<file path="config.mk">
export PLATFORM = asap7
export DESIGN_NAME = debug_sequencer
export DESIGN_NICKNAME = d
export VERILOG_FILES = /design/src/rtl/debug_pkg.sv /design/src/rtl/bp_compare.sv /design/src/rtl/debug_sequencer.sv
export SDC_FILE = /design/constraint.sdc
export NUM_CORES = 1
export LEC_CHECK = 0
export ABC_CLOCK_PERIOD_IN_PS = 265
export BUFFER_PORTS_ARGS = -buffer_cell BUFx2_ASAP7_75t_R
export CORE_MARGIN = 2
export CORE_UTILIZATION = 46
export CORNER = TC
export DETAILED_ROUTE_END_ITERATION = 12
export GPL_TIMING_DRIVEN = 1
export PLACE_DENSITY = 0.78
export SYNTH_ARGS = -nofsm -noshare
export SYNTH_HDL_FRONTEND = slang
export SYNTH_SLANG_ARGS = --single-unit
</file>
<file path="constraint.sdc">
# times in ps, capacitances in fF
create_clock -name clk -period 265 [get_ports clk]
set_input_delay 53 -clock clk [delete_from_list [all_inputs] [get_ports clk]]
set_output_delay 53 -clock clk [all_outputs]
set_load 2 [all_outputs]
</file>
<file path="src/rtl/debug_pkg.sv">
// rtl/debug_pkg.sv - shared opcodes and state encodings for the debug sequencer
package debug_pkg;

  typedef enum logic [1:0] {
    OP_RUN   = 2'd0,
    OP_HALT  = 2'd1,
    OP_STEP  = 2'd2,
    OP_CLEAR = 2'd3
  } cmd_op_e;

  typedef enum logic [2:0] {
    S_IDLE      = 3'd0,
    S_RUN_REQ   = 3'd1,
    S_RUNNING   = 3'd2,
    S_HALT_REQ  = 3'd3,
    S_STEP_HI   = 3'd4,
    S_STEP_GAP1 = 3'd5,
    S_STEP_GAP2 = 3'd6
  } state_e;

endpackage

</file>
<file path="src/rtl/bp_compare.sv">
// rtl/bp_compare.sv - enabled equality compare of program counter against breakpoint
module bp_compare #(
  parameter int PC_WIDTH = 16
) (
  input  logic                en,
  input  logic [PC_WIDTH-1:0] pc,
  input  logic [PC_WIDTH-1:0] addr,
  output logic                match
);

  assign match = en && (pc == addr);

endmodule

</file>
<file path="src/rtl/debug_sequencer.sv">
// rtl/debug_sequencer.sv - host command sequencer driving run/halt/step requests
module debug_sequencer
  import debug_pkg::*;
#(
  parameter int PC_WIDTH  = 16,
  parameter int CNT_WIDTH = 16
) (
  input  logic                 clk,
  input  logic                 reset,
  input  logic                 cmd_valid,
  output logic                 cmd_ready,
  input  logic [1:0]           cmd_op,
  input  logic [CNT_WIDTH-1:0] cmd_arg,
  input  logic [PC_WIDTH-1:0]  pc,
  input  logic                 bp_en,
  input  logic [PC_WIDTH-1:0]  bp_addr,
  output logic                 run,
  output logic                 halt,
  output logic                 step,
  output logic                 busy,
  output logic                 done,
  output logic                 bp_hit,
  output logic                 err,
  output logic [CNT_WIDTH-1:0] steps_left
);

  localparam logic [CNT_WIDTH-1:0] CNT_ONE = CNT_WIDTH'(1);

  state_e  state, state_nxt;
  cmd_op_e op;
  logic    accept, bp_match;
  logic    fin, set_bp, clr_bp, set_err, clr_status, load_steps;

  assign op        = cmd_op_e'(cmd_op);
  assign cmd_ready = (state == S_IDLE) || (state == S_RUNNING);
  assign accept    = cmd_valid && cmd_ready;
  assign busy      = (state != S_IDLE);

  bp_compare #(.PC_WIDTH(PC_WIDTH)) u_bp_compare (
    .en   (bp_en),
    .pc   (pc),
    .addr (bp_addr),
    .match(bp_match)
  );

  always_comb begin
    state_nxt  = state;
    fin        = 1'b0;
    set_bp     = 1'b0;
    clr_bp     = 1'b0;
    set_err    = 1'b0;
    clr_status = 1'b0;
    load_steps = 1'b0;
    case (state)
      S_IDLE: begin
        if (accept) begin
          case (op)
            OP_RUN: begin
              clr_bp    = 1'b1;
              state_nxt = S_RUN_REQ;
            end
            OP_HALT: fin = 1'b1;
            OP_STEP: begin
              clr_bp     = 1'b1;
              load_steps = 1'b1;
              if (cmd_arg != '0) state_nxt = S_STEP_HI;
              else               fin       = 1'b1;
            end
            OP_CLEAR: begin
              clr_status = 1'b1;
              fin        = 1'b1;
            end
          endcase
        end
      end
      S_RUN_REQ: state_nxt = S_RUNNING;
      S_RUNNING: begin
        // Anything other than HALT while running is dropped and flagged.
        if (accept && op != OP_HALT) set_err = 1'b1;
        if (bp_match) begin
          set_bp    = 1'b1;
          fin       = 1'b1;
          state_nxt = S_HALT_REQ;
        end else if (accept && op == OP_HALT) begin
          fin       = 1'b1;
          state_nxt = S_HALT_REQ;
        end
      end
      S_HALT_REQ:  state_nxt = S_IDLE;
      S_STEP_HI:   state_nxt = S_STEP_GAP1;
      S_STEP_GAP1: state_nxt = S_STEP_GAP2;
      S_STEP_GAP2: begin
        if (steps_left == '0 || bp_match) begin
          fin       = 1'b1;
          set_bp    = bp_match;
          state_nxt = S_IDLE;
        end else begin
          state_nxt = S_STEP_HI;
        end
      end
      default: state_nxt = S_IDLE;
    endcase
  end

  always_ff @(posedge clk or posedge reset) begin
    if (reset) begin
      state      <= S_IDLE;
      run        <= 1'b0;
      halt       <= 1'b0;
      step       <= 1'b0;
      done       <= 1'b0;
      bp_hit     <= 1'b0;
      err        <= 1'b0;
      steps_left <= '0;
    end else begin
      state <= state_nxt;
      // Pulses are flopped from the next state so they align with the state they name.
      run   <= (state_nxt == S_RUN_REQ);
      halt  <= (state_nxt == S_HALT_REQ);
      step  <= (state_nxt == S_STEP_HI);
      done  <= fin;
      if (clr_status) begin
        bp_hit <= 1'b0;
        err    <= 1'b0;
      end else begin
        if (clr_bp)      bp_hit <= 1'b0;
        else if (set_bp) bp_hit <= 1'b1;
        if (set_err)     err    <= 1'b1;
      end
      if (load_steps)
        steps_left <= cmd_arg;
      else if (state == S_STEP_HI && steps_left != '0)
        steps_left <= steps_left - CNT_ONE;
    end
  end

endmodule

</file>
* Word level (Yosys, flattened, before mapping)
Index checks and enable logic that the tools add are counted.
Storage, ports and cells: register bits after elaboration 25, input bits 54, output and inout port bits 24, logic and storage cells 75
Operators by class: $add $sub $neg 1, equal/unequal tests 13, multiplexer cells 35, reductions and logical operators 18
Operators with widths (count):
- $mux W16 | 2
- $reduce_bool A16 Y1 | 2
- $mux W1 | 23
- $pmux W3 S6 | 1
- $eq A16 B16 Y1 | 1
- $logic_not A16 Y1 | 1
- $sub A16 B1 Y16 const B | 1
- $mux W3 | 5
- $eq A3 B3 Y1 const B | 4
- $eq A3 B1 Y1 const B | 2
- $eq A3 B2 Y1 const B | 2
- $pmux W3 S2 | 1
- $reduce_bool A3 Y1 | 2
- $logic_and A1 B1 Y1 | 5
- $eq A2 B2 Y1 const B | 2
- $pmux W1 S2 | 2
- $reduce_bool A2 Y1 | 2
- $reduce_or A2 Y1 | 2
- $logic_not A3 Y1 | 1
- $pmux W1 S3 | 1
- $eq A2 B1 Y1 const B | 1
- $logic_not A2 Y1 | 1
- $logic_or A1 B1 Y1 | 2
- $ne A2 B1 Y1 const B | 1

* Logic depth before layout (Yosys ltp)
Gate-level depths: netlist of run 1.
depth after elaboration 8, depth in mapped cells 8, mapped depth without buffers 6

* Modules after synthesis
From an unflattened synthesis of run 1, not the netlist that was laid out.
Unflattened totals: cells, all modules 248, area, all modules 33.272 um^2
Modules (own cells, without submodules):
- debug_sequencer | instances 1, cells an instance 222, area an instance 29.962 um^2, seq. area each 9.477 um^2
- bp_compare | instances 1, cells an instance 26, area an instance 3.310 um^2, seq. area each 0.000 um^2

* Worst setup path before layout of run 1
No wires, ideal clock.
path kind register -> register, start register steps_left[0], end register steps_left[14], library setup time 27.9 ps, arrival 259.4 ps, data required time 237.1 ps, setup slack -22.3 ps, cell stages (with the launch flop) 8, buffers on the path 1, clock period less this slack 287.3 ps, path through DFFASRHQNx1 > AND3x4 > AND5x2 > AO21x2 > NAND2x2 > BUFx12f > OA211x2 > OAI22x1
Between the ends: longest elaborated chain between the ends 3, elaborated cells on any way between the ends 6, classes of those cells add/sub: 1; mux: 2; reduce/logical: 3
Ends and longest elaborated chain:
- from (decl) | RTL line debug_sequencer.sv:24 | output logic [CNT_WIDTH-1:0] steps_left
- from (signal assigned) | RTL line debug_sequencer.sv:131 | steps_left <= cmd_arg;
- from (signal assigned) | RTL line debug_sequencer.sv:133 | steps_left <= steps_left - CNT_ONE;
- $sub A16 B1 Y16 / $reduce_bool A16 Y1 (equally long branches) | RTL line debug_sequencer.sv:133, debug_sequencer.sv:132
- $mux W16 / $logic_and A1 B1 Y1 (equally long branches) | RTL line debug_sequencer.sv:132 | else if (state == S_STEP_HI && steps_left != '0)
- $mux W16 / $reduce_bool A2 Y1 (equally long branches)
Parallel ways exist; a longest one is shown, timed or not. The select of a mux whose other input is x is not followed. A chain may end at the register's enable or synchronous reset.

* Worst setup path in the final report of run 1
start register steps_left[2], end register steps_left[5]
The elaborated chain is that of the path after synthesis.

==> implementation parameters, run 1 <==
Parameter                              Value

Min path
  Type of the tightest min-delay check ... input port to flop
  Launch point of the worst hold path ... cmd_arg[14]

Route
  Count of vias placed by the detailed router ... 2509
  Via-to-Cell Ratio ... 6.23
  Wire length per cell after detailed routing ... 1.92 µm
  Initial DRT Pass Iterations ... 4
  Total wirelength of the detailed-routed design ... approximately 770 µm
  Antenna-violating nets left ... 0
  Number of violations reported at the end of detailed-routing iteration 0 ... 51
  Number of DRC violations after detailed routing ... 0

Layout
  Finished Core Util ... 68.3%
  Layout filler cell count ... between 300 and 400
  Layout cell share with drive strength beyond 1 ... between 50% and 60%
  Area of the multi-input gates ... 15.8 µm²
  Area growth from synthesis to layout ... 43.6%
  Post-layout instance area ... 39.6 µm²
  Nets ... 402
  Sequential cell area ... 9.48 µm²
  Antenna diode count ... 0

Logic synthesis
  Cell area after synthesis ... about 28 µm²
  Share of the synthesized area in the top cell type ... between 30% and 40%
  Syn Area/Cell ... around 0.13 µm²
  Share of synthesized area occupied by flip-flops and latches ... 34.4%
  Cell types with the highest counts after synthesis ... INVx1 (36), DFFASRHQNx1 (25), XNOR2x2 (16)
  Asr flop ratio synth ... 100%
  Cell type with the highest aggregate area in the netlist ... DFFASRHQNx1
  Dominant cells by area after synthesis ... DFFASRHQNx1 (34%), XNOR2x2 (9.3%), INVx1 (5.7%)
  Primary flip-flop cell chosen by synthesis mapping ... DFFASRHQNx1
  Most instantiated library cell after synthesis ... INVx1
  Warning count from the yosys run ... 1
  Distinct cells, synth ... 34
  Synthesized instance count ... just over 200
  Flops & latches, synth ... 25

Power
  Max rail drop VDD ... 4740 µV
  Overall Power ... 0.000747 W
  Leakage component of the power ... 33.2 nW
  Power density over cell area ... 18900 nW/µm²

Place
  Placer congestion estimate ... ~0.56
  IO buf count ... 77
  Placed standard-cell area ... between 30 and 40 µm²
  Half-perimeter wire length of the detailed placement result ... 640 µm

Worst setup path
  Master of the slowest instance on the critical path ... DFFASRHQNx1
  Launching element of the worst setup path ... steps_left[2]
  Startpoint types ... flop
  Crit path DAT ... 338 ps
  Critical path start-end classification ... flop to flop
  Required time reported for the critical path endpoint ... ~320 ps
  Cell-by-cell listing of the critical path ... AND3x4 > AND5x2 > AO21x2 > BUFx6f > OR5x1 > OA211x2
  CP endpoint kind ... flop
  CP max stage delay ... 72 ps
  Category of cells accounting for the largest share of critical-path delay ... simple AND/OR/NAND/NOR gates
  Reg-to-reg critical path startpoint ... steps_left[2]
  Worst-path fanout max ... 6
  Buffering stage count on the worst path with inverters included ... 1

Clocking
  Number of buffers on the longest clock path ... 2
  Num Clock Sinks ... 25
  Master cell of the clock root buffer ... BUFx2
  Number of buffers added by the clock tree synthesis step ... 3
  TritonCTS clock tree ... done
  Post-CTS Hold Buffers ... 0
  Post-CTS clock slew at the launch and capture registers of the worst setup and hold paths ... 43 ps
  H-Tree Level Count ... 1
  Worst-skew pair later-pin latency ... 50 ps

Die
  Chip Height ... 11.7 µm
  Core Rows ... 28
  Starting Density ... 47.6%
  Core outline area ... 58.0 µm²
  Horizontal die dimension ... 11.7 µm
  Full die area ... 138 µm²
  Number of placed I/O pins ... 78

Global routing
  Number of global-route vias before repair ... 2432
  Gr usage total ... under 10%
  Sum of overflow across all layers after global routing ... 0
  Maximum number of pins on one net before global-route repair ... 26
  First-pass GRT wire length ... ~1.2 mm

Timing
  Hold slack ... roughly 15 ps
  Final period utilization ... 107%
  Setup violations, final ... 16
  Worst-margin pin slew ... 81.4 ps
  Shortest period the worst path allows ... 285 ps
  Post-Route Setup TNS ... -141 ps
  Pins Over Slew Limit ... 0
  Timing-limited maximum frequency ... roughly 3500 MHz
  Worst rel slew slack ... 74.6%
  Worst-case setup margin in the final layout ... -19.7 ps
  Number of hold-slack violations in the final timing report ... 0
  Worst Clk Skew ... 4.73 ps
  Unrepaired setup endpoints after global routing ... true

Outcome
  Status ... complete, but fails checks
  Violations in the final reports ... negative setup slack

Run
  Count of maximum capacitance violations ... 0
cell families (layout without fill, tap and decap cells):
logic type             after synthesis  after routing  synth area share [%]
other                                1             25                 0.159
XOR/XNOR                            16             16                  9.30
AND/OR/NAND/NOR                     70             71                  26.5
buffers and inverters               43            160                  9.73
flip-flops                          25             25                  34.4
AO/OA/AOI/OAI                       50             50                  20.0
where the power goes:
group	internal, W	switching (W)
clock network	0.0000155	0.0000339
logic	0.000264	0.000229
registers	0.000167	0.0000387
what timing repair did:
item / in CTS / in global routing
setup buffers: 7 / 3
setup endpoints to repair: 16 / 20
cloned: 2 / 0
resized for setup: 7 / 7
pin swaps: 12 / 6
per-layer routing:
| layer | track usage [%] | up-vias | routed length (µm) |
|---|---|---|---|
| M7 | 0 | - | 0 |
| M6 | 0 | 0 | 0 |
| M5 | 2.57 | 0 | 45 |
| M4 | 4.39 | 42 | 129 |
| M3 | 13.6 | 189 | 358 |
| M2 | 12.7 | 1307 | 240 |
| M1 | - | 971 | - |
worst min-delay path, stage by stage:
cell     delay (ps)
BUFx2            16
INVx1             9
OAI22x1           8
sequential cells by signal, indices dropped and copies added (netlist names):
name / count
run: 1
steps_left: 16
step: 1
bp_hit: 1
state: 3
err: 1
done: 1
halt: 1
cells in the final DEF, fill, tap and decap left out, drive strengths merged:
cell type / synthesis / routed
INV: 36 / 36
AND2: 10 / 10
OA211: 8 / 8
AO22: 2 / 2
AOI22: 1 / 1
AO32: 3 / 3
AOI21: 3 / 3
XNOR2: 16 / 16
OAI22: 1 / 1
OA22: 2 / 2
AND3: 16 / 16
AND5: 3 / 3
AO21: 14 / 14
OA222: 1 / 1
TIEHI: 1 / 25
OR3: 11 / 11
BUF: 7 / 124
NAND2: 11 / 12
OAI21: 3 / 3
DFFASRHQN: 25 / 25
OA21: 11 / 11
AND4: 4 / 4
OR2: 4 / 4
OR4: 5 / 5
OR5: 4 / 4
AO221: 1 / 1
NOR2: 2 / 2
path summary, 6_finish.rpt:
kind | endpoint | slack [ps] | cells after the start
hold reg to reg | bp_hit | 71 | 2
min in group asynchronous | err | 25 | 3
setup reg to reg | steps_left[5] | -20 | 6
max in group asynchronous | steps_left[14] | 213 | 3
hold / removal | steps_left[14] | 15 | 3
setup / recovery | steps_left[5] | -20 | 6
per-stage QoR:
step | setup WS (ps) | std cells
2_1_floorplan | -16.6 | 229
3_3_place_gp | -16.9 | 387
3_5_place_dp | -23.7 | 387
4_1_cts | -20.4 | 400
5_1_grt | -22.0 | 403
6_report | -19.7 | 403
area by class of cell:
cell class	count	share of cell area (%)
inverters	36	4.12
tie cells	25	2.76
flip-flops and latches	25	23.9
clock buffers	4	0.736
well taps	56	4.12
repair buffers	120	24.4
multi-input cells	137	39.9
(Power assumes the default switching activity.)
==> run 2: changes to the inputs <==
--- a/config.mk
+++ b/config.mk
@@ -8,11 +8,13 @@
 export ABC_CLOCK_PERIOD_IN_PS = 265
 export BUFFER_PORTS_ARGS = -buffer_cell BUFx2_ASAP7_75t_R
 export CORE_MARGIN = 2
-export CORE_UTILIZATION = 46
+export CORE_UTILIZATION = 48
 export CORNER = TC
 export DETAILED_ROUTE_END_ITERATION = 12
 export GPL_TIMING_DRIVEN = 1
-export PLACE_DENSITY = 0.78
+export PLACE_DENSITY = 0.77
 export SYNTH_ARGS = -nofsm -noshare
 export SYNTH_HDL_FRONTEND = slang
+export SYNTH_HIERARCHICAL = 1
+export SYNTH_MINIMUM_KEEP_SIZE = 0
 export SYNTH_SLANG_ARGS = --single-unit
==> implementation parameters, run 2 <==
Parameter                              Value

Outcome
  Status ... complete, but fails checks
  Violations in the final reports ... negative setup slack

Route
  Routed length on M2 ... 288 µm (+20%)
  Initial DRT Pass Iterations ... 4 (unchanged)
  M3 wire len ... 419 µm (+17%)
  Count of vias placed by the detailed router ... 3015 (+20%)
  Antenna-violating nets left ... 0 (unchanged)
  Via-to-Cell Ratio ... 6.90 (+11%)
  Number of DRC violations after detailed routing ... 0 (unchanged)
  Total M4 wirelength after detailed routing ... 158 µm (+22%)
  Total wirelength of the detailed-routed design ... 911 µm (+18%)
  Wire length per cell after detailed routing ... 2.08 µm (+8.7%)
  Number of violations reported at the end of detailed-routing iteration 0 ... 75 (+47%)

Worst setup path
  Crit path DAT ... 212 ps (-125 ps)
  CP max stage delay ... 80 ps (+7 ps)
  Critical path start-end classification ... flop to output port
  Cell-by-cell listing of the critical path ... BUFx3 > AND3x1 > INVx1 > BUFx3
  Required time reported for the critical path endpoint ... 212 ps (-106 ps)
  CP endpoint kind ... output port
  Most frequent cell on the critical path ... BUFx3
  Buffering stage count on the worst path with inverters included ... 3 (+2)
  Worst-path fanout max ... 4 (-2)
  Category of cells accounting for the largest share of critical-path delay ... flip-flops
  Startpoint types ... flop
  Master of the slowest instance on the critical path ... DFFASRHQNx1

Clocking
  Master cell of the clock root buffer ... BUFx2
  Num Clock Sinks ... 25 (unchanged)
  Worst-skew pair later-pin latency ... 51 ps (about the same)
  H-Tree Level Count ... 1 (unchanged)
  Post-CTS Hold Buffers ... 0 (unchanged)
  TritonCTS clock tree ... done
  Post-CTS clock slew at the launch and capture registers of the worst setup and hold paths ... 42 ps (about the same)
  Number of buffers on the longest clock path ... 2 (unchanged)
  Number of buffers added by the clock tree synthesis step ... 3 (unchanged)

Logic synthesis
  Share of synthesized area occupied by flip-flops and latches ... 28.5% (-5.9 points)
  Synthesized instance count ... 248 (+21%)
  Distinct cells, synth ... 40 (+18%)
  Dominant cells by area after synthesis ... DFFASRHQNx1 (28%), AND4x1 (5.8%), INVx1 (5.1%)
  Cell type with the highest aggregate area in the netlist ... DFFASRHQNx1
  Asr flop ratio synth ... 100% (unchanged)
  Share of the synthesized area in the top cell type ... 28.5% (-5.9 points)
  Flops & latches, synth ... 25 (unchanged)
  Syn Area/Cell ... 0.134 µm² (-0.30%)
  Most instantiated library cell after synthesis ... INVx1
  Cell types with the highest counts after synthesis ... INVx1 (39), DFFASRHQNx1 (25), AND4x1 (19)
  Primary flip-flop cell chosen by synthesis mapping ... DFFASRHQNx1
  Warning count from the yosys run ... 33 (+32)
  Cell area after synthesis ... 33.3 µm² (+21%)

Die
  Number of placed I/O pins ... 78 (unchanged)
  Core Rows ... 30 (+7.1%)
  Full die area ... 152 µm² (+10%)
  Chip Height ... 12.3 µm (+5.0%)
  Horizontal die dimension ... 12.3 µm (+5.0%)
  Starting Density ... 49.7% (+2.1 points)
  Core outline area ... 66.9 µm² (+15%)

Place
  Half-perimeter wire length of the detailed placement result ... 753 µm (+18%)
  IO buf count ... 77 (unchanged)
  Placed standard-cell area ... 42.8 µm² (+14%)
  Worst slack after detailed placement ... -10.8 ps (+12.9 ps)
  Placer congestion estimate ... 0.567 (+1.7%)

Power
  Switching power summed over all nets ... 0.000362 W (+20%)
  Overall Power ... 0.000818 W (+9.5%)
  Leakage component of the power ... 33.8 nW (+2.1%)
  Internal power consumption ... 0.000456 W (+2.2%)
  Sequential fraction of design power ... 27.9% (+0.4 points)
  Fraction of power consumed by combinational cells ... 66.1% (+0.2 points)
  Max rail drop VDD ... 4470 µV (-5.8%)
  Clock group share of total power ... 6.0% (-0.6 points)
  Power density over cell area ... 18700 nW/µm² (-1.0%)
  Fraction of power spent switching nets ... 44.3% (+4.0 points)

Global routing
  Gr usage total ... 7.11% (+0.33 points)
  Sum of overflow across all layers after global routing ... 0 (unchanged)
  Number of global-route vias before repair ... 2792 (+15%)
  First-pass GRT wire length ... 1.41 mm (+17%)
  Maximum number of pins on one net before global-route repair ... 26 (unchanged)

Layout
  Top flop regs ... steps_left (16), state (3)
  Nets ... 432 (+7.5%)
  Layout cell share with drive strength beyond 1 ... 48.0% (-7.3 points)
  Area growth from synthesis to layout ... 31.6%
  Most frequent cells in the layout ... BUFx2 (79), INVx1 (39), BUFx3 (39)
  Post-layout instance area ... 43.8 µm² (+11%)
  Most common cell after layout, fill and taps aside ... BUFx2
  Largest Register ... steps_left
  Layout filler cell count ... 382 (+19%)
  Antenna diode count ... 0 (unchanged)
  Max FFs per register ... 16 (unchanged)

Timing
  Worst Clk Skew ... 4.51 ps (-0.219 ps)
  Hold slack ... 15.0 ps (+0.0852 ps)
  Worst-case setup margin in the final layout ... -0.478 ps (+19.2 ps)
  Timing-limited maximum frequency ... 3770 MHz (+7.2%)
  Worst rel slew slack ... 70.3% (-4.2 points)
  Number of hold-slack violations in the final timing report ... 0 (unchanged)
  Shortest period the worst path allows ... 265 ps (-19.2 ps)
  Pins Over Slew Limit ... 0 (unchanged)
  Worst-margin pin slew ... 94.9 ps (+13.6 ps)
  Final period utilization ... 100% (-7.3 points)
  Unrepaired setup endpoints after global routing ... true
  Setup violations, final ... 1 (-15)

Run
  Count of maximum capacitance violations ... 0 (unchanged)

Min path
  Type of the tightest min-delay check ... input port to flop
==> run 2: cell types whose count changed after synthesis, moves of 4 or more <==
| cell | delta |
|---|---|
| AND2x2 | +7 |
| AND4x1 | +15 |
| AO31x2 | +5 |
| AO32x1 | +4 |
| AOI22x1 | +4 |
| BUFx6f | +5 |
| OA21x2 | -4 |
| OR3x1 | -4 |
| OR4x1 | +6 |
| XNOR2x1 | +4 |
| XNOR2x2 | -9 |
==> run 2: final timing paths <==
path,start,to,slack [ps],depth (start not counted)
min,cmd_arg[15],steps_left[15],15,2
min reg2reg,err,err,57,1
min in group asynchronous,reset,run,25,3
max,state[0],busy,-0.5,4
max in group asynchronous,reset,steps_left[9],213,3
max reg2reg,state[2],steps_left[1],4,5
==> run 2: metal layers <==
metal  share of wire, %  GRT usage, %
M7                    0             0
M2                   32          14.4
M4                   17          4.16
M5                  4.8          2.24
M6                    0             0
M3                   46          14.0
==> run 2: power by group through the flow <==
stage / registers (W) / logic (W) / clock network [W]
6_report: 0.000228 / 0.000541 / 0.0000490
5_1_grt: 0.000232 / 0.000563 / 0.0000538
4_1_cts: 0.000229 / 0.000527 / 0.0000506
3_5_place_dp: 0.000236 / 0.000508 / 0
3_3_place_gp: 0.000236 / 0.000503 / 0
2_1_floorplan: 0.000225 / 0.000387 / 0
==> run 2: cell families (layout without fill, tap and decap cells) <==
kind of cell | after synthesis | after routing | synth area share, %
flip-flops | 25 | 25 | 28.5
other | 1 | 25 | 0.131
AO/OA/AOI/OAI | 59 | 60 | 23.5
AND/OR/NAND/NOR | 95 | 95 | 31.1
buffers and inverters | 56 | 160 | 10.8
XOR/XNOR | 12 | 12 | 5.96
==> run 2: what timing repair did <==
item / in CTS / in global routing
endpoints found under the setup margin: 7 / 11
gates resized for setup: 1 / 3
pin swaps: 1 / 1
gates cloned: 1 / 0
setup buffers: 3 / 2
==> run 2: layout make-up <==
class / instances / area, µm² / share of cell area (%)
tie: 25 / 1.09 / 2.50
clock buffer: 4 / 0.292 / 0.666
multi-input combinational: 167 / 20.3 / 46.2
inverter: 40 / 1.76 / 4.03
timing repair buffer: 116 / 9.17 / 20.9
sequential: 25 / 9.48 / 21.6
tap: 60 / 1.75 / 3.99
==> run 2: through the flow <==
stage | utilization [%] | setup TNS, ps | std cells
2_1_floorplan | - | 0 | 272
3_3_place_gp | 64.0 | -16.6 | 427
3_5_place_dp | 64.0 | -25.2 | 427
4_1_cts | 65.0 | -3.72 | 435
5_1_grt | 65.4 | -9.87 | 437
6_report | 65.4 | -0.478 | 437
==> run 3: changes to the inputs <==
--- a/config.mk
+++ b/config.mk
@@ -5,7 +5,7 @@
 export SDC_FILE = /design/constraint.sdc
 export NUM_CORES = 1
 export LEC_CHECK = 0
-export ABC_CLOCK_PERIOD_IN_PS = 265
+export ABC_CLOCK_PERIOD_IN_PS = 231
 export BUFFER_PORTS_ARGS = -buffer_cell BUFx2_ASAP7_75t_R
 export CORE_MARGIN = 2
 export CORE_UTILIZATION = 48
==> constraint.sdc (replaced) <==
# times in ps, capacitances in fF
create_clock -name clk -period 231 [get_ports clk]
set_input_delay 46.2 -clock clk [delete_from_list [all_inputs] [get_ports clk]]
set_output_delay 46.2 -clock clk [all_outputs]
set_load 2 [all_outputs]
==> implementation parameters, run 3 (synthesis results as in run 2) <==
Parameter                              Value

Worst setup path
  Reg-to-reg critical path startpoint ... state[1]
  Reg2reg path depth ... 6 (+1)
  Critical path start-end classification ... flop to flop
  Crit path DAT ... 293 ps (+81 ps)
  Buffering stage count on the worst path with inverters included ... 2 (-1)
  Category of cells accounting for the largest share of critical-path delay ... simple AND/OR/NAND/NOR gates
  Cell-by-cell listing of the critical path ... BUFx3 > NAND2x2 > OR4x1 > BUFx3 > AND2x2 > AOI22x1
  Flop2flop setup slack ... -29 ps (-33 ps)
  Worst-path fanout max ... 10 (+6)
  CP endpoint kind ... flop
  Master of the slowest instance on the critical path ... DFFASRHQNx1
  Reg-to-Reg End ... steps_left[12]
  Startpoint types ... flop
  Total stage count of the critical path ... 6 (+2)
  CP max stage delay ... 80 ps (about the same)
  Required time reported for the critical path endpoint ... 264 ps (+52 ps)
  Most frequent cell on the critical path ... BUFx3

Clocking
  H-Tree Level Count ... 1 (unchanged)
  TritonCTS clock tree ... done
  Number of buffers on the longest clock path ... 2 (unchanged)
  Post-CTS clock slew at the launch and capture registers of the worst setup and hold paths ... 44 ps (+2 ps)
  Num Clock Sinks ... 25 (unchanged)
  Worst-skew pair later-pin latency ... 52 ps (about the same)
  Number of buffers added by the clock tree synthesis step ... 3 (unchanged)
  Master cell of the clock root buffer ... BUFx2

Die
  Core Rows ... 30 (unchanged)
  Full die area ... 152 µm² (unchanged)
  Core outline area ... 66.9 µm² (unchanged)
  Chip Height ... 12.3 µm (unchanged)
  Horizontal die dimension ... 12.3 µm (unchanged)
  Starting Density ... 49.7% (unchanged)
  Number of placed I/O pins ... 78 (unchanged)

Route
  Initial DRT Pass Iterations ... 4 (unchanged)
  Number of DRC violations after detailed routing ... 0 (unchanged)
  Wire length per cell after detailed routing ... 2.15 µm (+3.1%)
  Total wirelength of the detailed-routed design ... 1.06 mm (+17%)
  Antenna-violating nets left ... 0 (unchanged)
  Count of vias placed by the detailed router ... 3447 (+14%)
  Via-to-Cell Ratio ... 6.96 (+0.93%)
  Number of violations reported at the end of detailed-routing iteration 0 ... 71 (-5.3%)

Min path
  Hold-critical path endpoint ... steps_left[15]
  Cells on Worst Hold Path ... 2 (unchanged)
  Type of the tightest min-delay check ... input port to flop
  Launch point of the worst hold path ... cmd_arg[15]

Layout
  Nets ... 490 (+13%)
  Post-layout instance area ... 51.2 µm² (+17%)
  Max FFs per register ... 16 (unchanged)
  Layout filler cell count ... 320 (-16%)
  Finished Core Util ... 76.5% (+11 points)
  Most frequent cells in the layout ... BUFx3 (88), BUFx2 (64), INVx1 (26)
  Layout cell share with drive strength beyond 1 ... 58.6% (+11 points)
  Largest Register ... steps_left
  Most common cell after layout, fill and taps aside ... BUFx3
  Antenna diode count ... 0 (unchanged)
  Area growth from synthesis to layout ... 53.9%
  Top flop regs ... steps_left (16), state (3)

Timing
  Post-Route Setup TNS ... -540 ps (-539 ps)
  Worst Clk Skew ... 5.55 ps (+1.03 ps)
  Timing-limited maximum frequency ... 3850 MHz
  Shortest period the worst path allows ... 260 ps
  Hold slack ... 7.20 ps (-7.84 ps)
  Worst rel slew slack ... 66.3% (-4.0 points)
  Setup violations, final ... 28 (+27)
  Worst-case setup margin in the final layout ... -29.0 ps (-28.5 ps)
  Final period utilization ... 113%
  Pins Over Slew Limit ... 0 (unchanged)
  Number of hold-slack violations in the final timing report ... 0 (unchanged)
  Unrepaired setup endpoints after global routing ... true
  Worst-margin pin slew ... 108 ps (+12.9 ps)

Run
  Count of maximum capacitance violations ... 0 (unchanged)

Place
  Placer congestion estimate ... 0.590 (+4.1%)
  Half-perimeter wire length of the detailed placement result ... 791 µm (+5.1%)
  Placed standard-cell area ... 45.1 µm² (+5.4%)
  IO buf count ... 77 (unchanged)
  Worst slack after detailed placement ... -36.6 ps (-25.8 ps)

Global routing
  Number of global-route vias before repair ... 3197 (+15%)
  First-pass GRT wire length ... 1.62 mm (+15%)
  Gr usage total ... 8.27% (+1.2 points)
  Maximum number of pins on one net before global-route repair ... 16 (-38%)
  Sum of overflow across all layers after global routing ... 0 (unchanged)

Power
  Leakage component of the power ... 47.2 nW (+39%)
  Max rail drop VDD ... 6050 µV (+35%)
  Power density over cell area ... 23900 nW/µm² (+28%)

Outcome
  Status ... complete, but fails checks
  Violations in the final reports ... negative setup slack
## run 3: stage by stage
stage,cells,total power [W]
after global placement,450,0.000900
after detailed placement,450,0.000908
after global routing,495,0.00126
final,495,0.00123
after floorplan,272,0.000703
after CTS,485,0.00115
## run 3: power breakdown
part / internal, W / switching, W
clock network: 0.0000177 / 0.0000396
logic: 0.000514 / 0.000405
registers: 0.000197 / 0.0000521
total: 0.000729 / 0.000496
## run 3: layout make-up
class / count / area [µm²] / area share (%)
clock buffers: 4 / 0.292 / 0.569
inverters: 40 / 2.16 / 4.21
multi-input cells: 168 / 20.7 / 40.5
flip-flops and latches: 25 / 9.48 / 18.5
well taps: 60 / 1.75 / 3.42
tie cells: 25 / 1.09 / 2.13
repair buffers: 173 / 15.7 / 30.7
## run 3: worst max path at each step
stage,from,end,slack (ps)
floorplan,steps_left[2],steps_left[14],-15
global placement,pc[11],state[2],-35
detailed placement,pc[11],state[2],-37
CTS,state[1],busy,-26
global route,steps_left[8],steps_left[8],-34
finish,state[1],steps_left[12],-29
## run 3: routing by layer
| layer | track usage, % | vias up | wire [µm] |
|---|---|---|---|
| M7 | 0 | - | 0 |
| M6 | 0 | 0 | 0 |
| M5 | 2.91 | 0 | 56 |
| M4 | 3.95 | 51 | 172 |
| M3 | 16.8 | 350 | 515 |
| M2 | 16.7 | 1786 | 320 |
| M1 | - | 1260 | - |
## run 3: repair_timing
action | 4_1_cts | 5_1_grt
pin swaps | 21 | 3
setup buffers | 28 | 10
hold buffers | 0 | 0
setup endpoints to repair | 34 | 37
cloned | 3 | 0
resized for setup | 59 | 14
